--- src/rtl/au_sat_stage_pkg.sv ---
// rtl/au_sat_stage_pkg.sv - opcodes, saturation constants and flag positions for the AU saturation stage
package au_sat_stage_pkg;

  localparam int DW_FIXED = 16;

  localparam logic [3:0] OP_ADD  = 4'b1000;
  localparam logic [3:0] OP_SUB  = 4'b1010;
  localparam logic [3:0] OP_PADD = 4'b0000;

  localparam logic [15:0] SAT_POS16 = 16'h7FFF;
  localparam logic [15:0] SAT_NEG16 = 16'h8000;
  localparam logic [7:0]  SAT_POS8  = 8'h7F;
  localparam logic [7:0]  SAT_NEG8  = 8'h80;

  localparam int FLAG_Z = 0;
  localparam int FLAG_V = 1;
  localparam int FLAG_N = 2;

  // Two same-signed operands producing an opposite-signed sum.
  function automatic logic sign_ovf(input logic sa, input logic sb, input logic ss);
    return (~sa & ~sb & ss) | (sa & sb & ~ss);
  endfunction

endpackage

--- src/rtl/au_sat_stage_if.sv ---
// rtl/au_sat_stage_if.sv - AU-side input handshake and EX/MEM-side output slot of the saturation stage
interface au_sat_stage_if #(
  parameter int DW = 16,
  parameter int RW = 4
);
  logic          in_valid;
  logic          in_ready;
  logic [3:0]    cmd;
  logic [DW-1:0] a;
  logic [DW-1:0] b;
  logic [DW-1:0] sum;
  logic          cout;
  logic [RW-1:0] dst_in;
  logic          wr_en_in;
  logic          flag_we;

  logic          out_valid;
  logic          out_ready;
  logic [DW-1:0] out_result;
  logic [RW-1:0] out_dst;
  logic          out_wr_en;
  logic          out_cout;

  modport slave (
    input  in_valid, cmd, a, b, sum, cout, dst_in, wr_en_in, flag_we, out_ready,
    output in_ready, out_valid, out_result, out_dst, out_wr_en, out_cout
  );

  modport master (
    output in_valid, cmd, a, b, sum, cout, dst_in, wr_en_in, flag_we, out_ready,
    input  in_ready, out_valid, out_result, out_dst, out_wr_en, out_cout
  );
endinterface

--- src/rtl/au_saturate.sv ---
// rtl/au_saturate.sv - combinational signed saturation of the raw AU sum (16-bit ADD/SUB, per-byte PADD)
module au_saturate
  import au_sat_stage_pkg::*;
(
  input  logic [3:0]  cmd,
  input  logic [15:0] a,
  input  logic [15:0] b,
  input  logic [15:0] sum,
  output logic [15:0] sat_result,
  output logic        v16,
  output logic        v_hi,
  output logic        v_lo
);

  logic is_add;
  logic is_sub;
  logic is_padd;
  logic be_msb;

  // Only the sign bits of the operands take part in overflow detection.
  wire unused_ab = ^{a[14:8], a[6:0], b[14:8], b[6:0]};

  always_comb begin
    is_add  = (cmd == OP_ADD);
    is_sub  = (cmd == OP_SUB);
    is_padd = (cmd == OP_PADD);
    be_msb  = is_sub ? ~b[15] : b[15];

    v16  = (is_add | is_sub) & sign_ovf(a[15], be_msb, sum[15]);
    v_hi = is_padd & sign_ovf(a[15], b[15], sum[15]);
    v_lo = is_padd & sign_ovf(a[7], b[7], sum[7]);

    // A wrapped-negative sum means positive overflow, hence the inverted pick.
    sat_result = sum;
    if (v16)
      sat_result = sum[15] ? SAT_POS16 : SAT_NEG16;
    if (v_hi)
      sat_result[15:8] = sum[15] ? SAT_POS8 : SAT_NEG8;
    if (v_lo)
      sat_result[7:0] = sum[7] ? SAT_POS8 : SAT_NEG8;
  end

endmodule

--- src/rtl/au_sat_stage.sv ---
// rtl/au_sat_stage.sv - EX/MEM slot with saturation and Z/V/N flags; AU_SAT_STICKY_EN enables the sticky saturation bit
module au_sat_stage
  import au_sat_stage_pkg::*;
#(
  parameter int DW = 16,
  parameter int RW = 4
)(
  input  logic         clk,
  input  logic         rst_n,
  au_sat_stage_if.slave bus,
  input  logic         flush,
  input  logic         sticky_clr,
  output logic         flag_z,
  output logic         flag_v,
  output logic         flag_n,
  output logic         sat_sticky
);

  logic          in_ready;
  logic          capture;
  logic          is_addsub;
  logic [DW-1:0] sat_result;
  logic          v16;
  logic          v_hi;
  logic          v_lo;

  logic          valid_q;
  logic [DW-1:0] result_q;
  logic [RW-1:0] dst_q;
  logic          wr_q;
  logic          cout_q;
  logic [2:0]    flags_q;

  au_saturate u_saturate (
    .cmd        (bus.cmd),
    .a          (bus.a),
    .b          (bus.b),
    .sum        (bus.sum),
    .sat_result (sat_result),
    .v16        (v16),
    .v_hi       (v_hi),
    .v_lo       (v_lo)
  );

  assign in_ready     = ~valid_q | bus.out_ready;
  assign capture      = bus.in_valid & in_ready & ~flush;
  assign is_addsub    = (bus.cmd == OP_ADD) | (bus.cmd == OP_SUB);
  assign bus.in_ready = in_ready;

  // Flush kills the slot even while MEM is stalling it.
  always_ff @(posedge clk or negedge rst_n) begin
    if (!rst_n) begin
      valid_q  <= 1'b0;
      result_q <= '0;
      dst_q    <= '0;
      wr_q     <= 1'b0;
      cout_q   <= 1'b0;
    end else begin
      if (flush)
        valid_q <= 1'b0;
      else if (capture)
        valid_q <= 1'b1;
      else if (bus.out_ready)
        valid_q <= 1'b0;

      if (capture) begin
        result_q <= sat_result;
        dst_q    <= bus.dst_in;
        wr_q     <= bus.wr_en_in;
        cout_q   <= bus.cout;
      end
    end
  end

  always_ff @(posedge clk or negedge rst_n) begin
    if (!rst_n) begin
      flags_q <= '0;
    end else if (capture & bus.flag_we & is_addsub) begin
      flags_q[FLAG_Z] <= (sat_result == '0);
      flags_q[FLAG_V] <= v16;
      flags_q[FLAG_N] <= sat_result[DW-1];
    end
  end

`ifdef AU_SAT_STICKY_EN
  logic sticky_q;

  always_ff @(posedge clk or negedge rst_n) begin
    if (!rst_n)
      sticky_q <= 1'b0;
    else if (capture & (v16 | v_hi | v_lo))
      sticky_q <= 1'b1;
    else if (sticky_clr)
      sticky_q <= 1'b0;
  end

  assign sat_sticky = sticky_q;
`else
  wire unused_sticky = ^{sticky_clr, v_hi, v_lo};

  assign sat_sticky = 1'b0;
`endif

  assign bus.out_valid  = valid_q;
  assign bus.out_result = result_q;
  assign bus.out_dst    = dst_q;
  assign bus.out_wr_en  = wr_q & valid_q;
  assign bus.out_cout   = cout_q;
  assign flag_z         = flags_q[FLAG_Z];
  assign flag_v         = flags_q[FLAG_V];
  assign flag_n         = flags_q[FLAG_N];

endmodule

--- src/flat_wrapper.sv ---
// flat-port wrapper written by rule: the top's interface ports become plain ports
module au_sat_stage_flat import au_sat_stage_pkg::*;
#(
  parameter int DW = 16,
  parameter int RW = 4
)
  (clk, rst_n, flush, sticky_clr, flag_z, flag_v, flag_n, sat_sticky, bus_in_valid, bus_cmd, bus_a, bus_b, bus_sum, bus_cout, bus_dst_in, bus_wr_en_in, bus_flag_we, bus_out_ready, bus_in_ready, bus_out_valid, bus_out_result, bus_out_dst, bus_out_wr_en, bus_out_cout);
  au_sat_stage_if #(.DW(DW), .RW(RW)) bus_i ();
  input  logic clk;
  input  logic rst_n;
  input  logic flush;
  input  logic sticky_clr;
  output logic flag_z;
  output logic flag_v;
  output logic flag_n;
  output logic sat_sticky;
  input wire logic [$bits(bus_i.in_valid)-1:0] bus_in_valid;
  input wire logic [$bits(bus_i.cmd)-1:0] bus_cmd;
  input wire logic [$bits(bus_i.a)-1:0] bus_a;
  input wire logic [$bits(bus_i.b)-1:0] bus_b;
  input wire logic [$bits(bus_i.sum)-1:0] bus_sum;
  input wire logic [$bits(bus_i.cout)-1:0] bus_cout;
  input wire logic [$bits(bus_i.dst_in)-1:0] bus_dst_in;
  input wire logic [$bits(bus_i.wr_en_in)-1:0] bus_wr_en_in;
  input wire logic [$bits(bus_i.flag_we)-1:0] bus_flag_we;
  input wire logic [$bits(bus_i.out_ready)-1:0] bus_out_ready;
  output wire logic [$bits(bus_i.in_ready)-1:0] bus_in_ready;
  output wire logic [$bits(bus_i.out_valid)-1:0] bus_out_valid;
  output wire logic [$bits(bus_i.out_result)-1:0] bus_out_result;
  output wire logic [$bits(bus_i.out_dst)-1:0] bus_out_dst;
  output wire logic [$bits(bus_i.out_wr_en)-1:0] bus_out_wr_en;
  output wire logic [$bits(bus_i.out_cout)-1:0] bus_out_cout;
  assign bus_i.in_valid = bus_in_valid;
  assign bus_i.cmd = bus_cmd;
  assign bus_i.a = bus_a;
  assign bus_i.b = bus_b;
  assign bus_i.sum = bus_sum;
  assign bus_i.cout = bus_cout;
  assign bus_i.dst_in = bus_dst_in;
  assign bus_i.wr_en_in = bus_wr_en_in;
  assign bus_i.flag_we = bus_flag_we;
  assign bus_i.out_ready = bus_out_ready;
  assign bus_in_ready = bus_i.in_ready;
  assign bus_out_valid = bus_i.out_valid;
  assign bus_out_result = bus_i.out_result;
  assign bus_out_dst = bus_i.out_dst;
  assign bus_out_wr_en = bus_i.out_wr_en;
  assign bus_out_cout = bus_i.out_cout;
  au_sat_stage #(.DW(DW), .RW(RW)) u_core (.clk(clk), .rst_n(rst_n), .bus(bus_i), .flush(flush), .sticky_clr(sticky_clr), .flag_z(flag_z), .flag_v(flag_v), .flag_n(flag_n), .sat_sticky(sat_sticky));
endmodule
--- config.mk ---
export PLATFORM = ihp-sg13g2
export DESIGN_NAME = au_sat_stage_flat
export DESIGN_NICKNAME = d
export VERILOG_FILES = /design/src/rtl/au_sat_stage_pkg.sv /design/src/rtl/au_sat_stage_if.sv /design/src/rtl/au_saturate.sv /design/src/rtl/au_sat_stage.sv /design/src/flat_wrapper.sv
export SDC_FILE = /design/constraint.sdc
export NUM_CORES = 1
export LEC_CHECK = 0
export BUFFER_PORTS_ARGS = -buffer_cell sg13g2_buf_2
export CELL_PAD_IN_SITES_DETAIL_PLACEMENT = 1
export CELL_PAD_IN_SITES_GLOBAL_PLACEMENT = 2
export CORE_MARGIN = 35
export CORE_UTILIZATION = 28
export DETAILED_ROUTE_END_ITERATION = 10
export GPL_TIMING_DRIVEN = 0
export PLACE_DENSITY_LB_ADDON = 0.1
export SYNTH_ARGS = -nofsm -noshare
export SYNTH_HDL_FRONTEND = slang
export SYNTH_HIERARCHICAL = 1
export SYNTH_SLANG_ARGS = --single-unit
--- constraint.sdc ---
create_clock -name clk -period 1.8 [get_ports clk]
set_input_delay 0.27 -clock clk [delete_from_list [all_inputs] [get_ports clk]]
set_output_delay 0.27 -clock clk [all_outputs]
set_load 0.01 [all_outputs]
==> impl_metrics.yaml <==
status:
  outcome: "finished clean"
detailed_routing:
  routed_via_density: 5.89
  wl_per_cell_um: 38.3
  dr.pass1.iters: 4
  num_vias: 1148
  ant_nets: 0
  drc_errors: 0
  drt-initial-drc-count: 37
  routed_wl_um: 7460
setup_path:
  crit_arrival_ps: 1680
  cp_max_fo: 8
  cp-end-kind: "flop"
  startpoint: "bus_sum[15]"
  endpoint: "u_core/flags_q[0]$_DFFE_PN0P_"
  r2r_end: "u_core/bus.out_result[11]$_DFFE_PN0P_"
  r2r_slack_ps: 760
  r2r_start: "u_core/bus.out_valid$_DFFE_PN0P_"
  startpoint_type: "input port"
  worst-setup-path-type: "in2reg"
  ff2ff_path_depth: 5
  required_ps: 1890
die:
  rows: 24
  dieArea_um2: 27300
  io_pins: 93
  die_y_um: 165
  initial_core_util_pct: 29.5
  fp.dieW_um: 165
  core_area_um2: 8620
  tap-cell-count: 0
global_routing:
  grt_pass1_wl_um: 10500
  antenna_found_initial: 0
  grt_pass1_vias: 1316
  overflow: 0
  grt.total_usage_pct: 3.72
  grt_max_degree: 9
sta:
  min_period_ps: 1590
  hold_viol: 0
  fin_ws_ps: 208
  clock_skew_ps: 6.57
  fanout_violations: 0
  setup_viol: 0
  final_max_slew_viol_count: 0
  period_share_pct: 88.5
  relSlewSlack_pct: 88.3
  max_freq_ghz: 0.628
  tightest_slew_ps: 293
  rsz0062_at_grt: "no"
  tns_ps: 0
clock_network:
  numCtsBuffers: 5
  clock-root-buffer: "buf_4"
  cts_hold_buf: 0
  cts_resized: 0
  h-tree-depth: 2
  cts.sinks: 26
  clock_latency_ps: 200
  path_clk_slew_ps: 60
  cts_tree: "built"
  cts_buffer_depth: 2
  postCtsSetupBuffers: 0
final_layout:
  n_antenna_cell: 0
  drive_gt1_share_pct: 41.0
  syn_to_final_growth_pct: 27.4
  fin_cells: 195
  layout.nets: 260
  final_cell_area_um2: 3240
synthesis:
  synth.avg_cell_area_um2: 21.3
  synthCells: 119
  yosys_warnings: 5
  netlist_area_um2: 2540
  syn_nets: 184
power_and_ir_drop:
  peakVddDrop_v: 0.00338
  p_leak_nw: 341
  cellPowerDensity_nw_per_um2: 440
placed_design:
  dp.cells: 188
  gp_congestion: 0.522
  dpl-instance-area_um2: 3150
  portBuffers: 61
  dp.final_hpwl_um: 6380
  place_ws_ps: -23.2
job:
  maxCapViolations: 0
min_path:
  hold_path.class: "in2reg"
  min_from: "flush"
## power breakdown
| part | switching, mW | internal [mW] |
|---|---|---|
| clock | 0.137 | 0.106 |
| combinational | 0.115 | 0.150 |
| sequential | 0.0278 | 0.886 |
## routing by layer
| metal | track usage [%] | vias to the layer above | wire, um |
|---|---|---|---|
| Metal1 | - | 597 | - |
| Metal2 | 9.29 | 542 | 4080 |
| Metal3 | 5.95 | 9 | 3340 |
| Metal4 | 0 | 0 | 37 |
| Metal5 | 0 | - | 0 |
## stage by stage
step           power, mW  utilization, %  hold slack (ps)
3_5_place_dp        1.20            36.6              309
5_1_grt             1.49            37.5              179
2_1_floorplan       1.05               -              298
3_3_place_gp        1.19            35.9              308
6_report            1.42            37.5              187
4_1_cts             1.44            37.5              181
## final cells by class
cell class / instances / area [um^2]
Fill cell: 607 / 5390
Sequential cell: 26 / 1270
Multi-Input combinational cell: 84 / 1120
Timing Repair Buffer: 69 / 611
Buffer: 7 / 131
Clock buffer: 5 / 72.6
Clock inverter: 2 / 10.9
Tie cell: 1 / 7.26
Inverter: 1 / 5.44
## how the worst min path moves through the flow
stage,to,depth (start not counted),slack [ps]
after floorplan,u_core/wr_q$_DFFE_PN0P_,1,300
after global placement,u_core/bus.out_result[14]$_DFFE_PN0P_,1,310
after detailed placement,u_core/bus.out_result[0]$_DFFE_PN0P_,1,310
after CTS,u_core/bus.out_valid$_DFFE_PN0P_,2,180
after global routing,u_core/bus.out_valid$_DFFE_PN0P_,2,180
final,u_core/bus.out_valid$_DFFE_PN0P_,2,190
## flip-flops by register name, summed over array words and instances, names as in the netlist
register	flops
u_core/bus.out_cout	1
u_core/bus.out_dst	4
u_core/bus.out_result	16
u_core/bus.out_valid	1
u_core/flags_q	3
u_core/wr_q	1
## critical path, cell delays in order
cell and delay, ps:
buf_16 60, buf_1 150, nor2b_2 140, mux2_2 130
a22oi_1 90, buf_4 150, mux2_1 190, nor4_1 190
and4_1 200, mux2_1 90
## cells in the final DEF, fill, tap and decap left out, types with 2 or more instances in the layout
cell type  count
and4_1         2
dfrbpq_1      26
nor4_1         4
nor2_1         4
nand2b_1       2
nand2_1        8
buf_1         10
a21oi_1        8
mux2_1        31
inv_1          3
and2_1         4
mux2_2         3
nor2b_2        4
a22oi_1        3
buf_4          6
buf_8          2
buf_2         62
(Power assumes the default switching activity.)
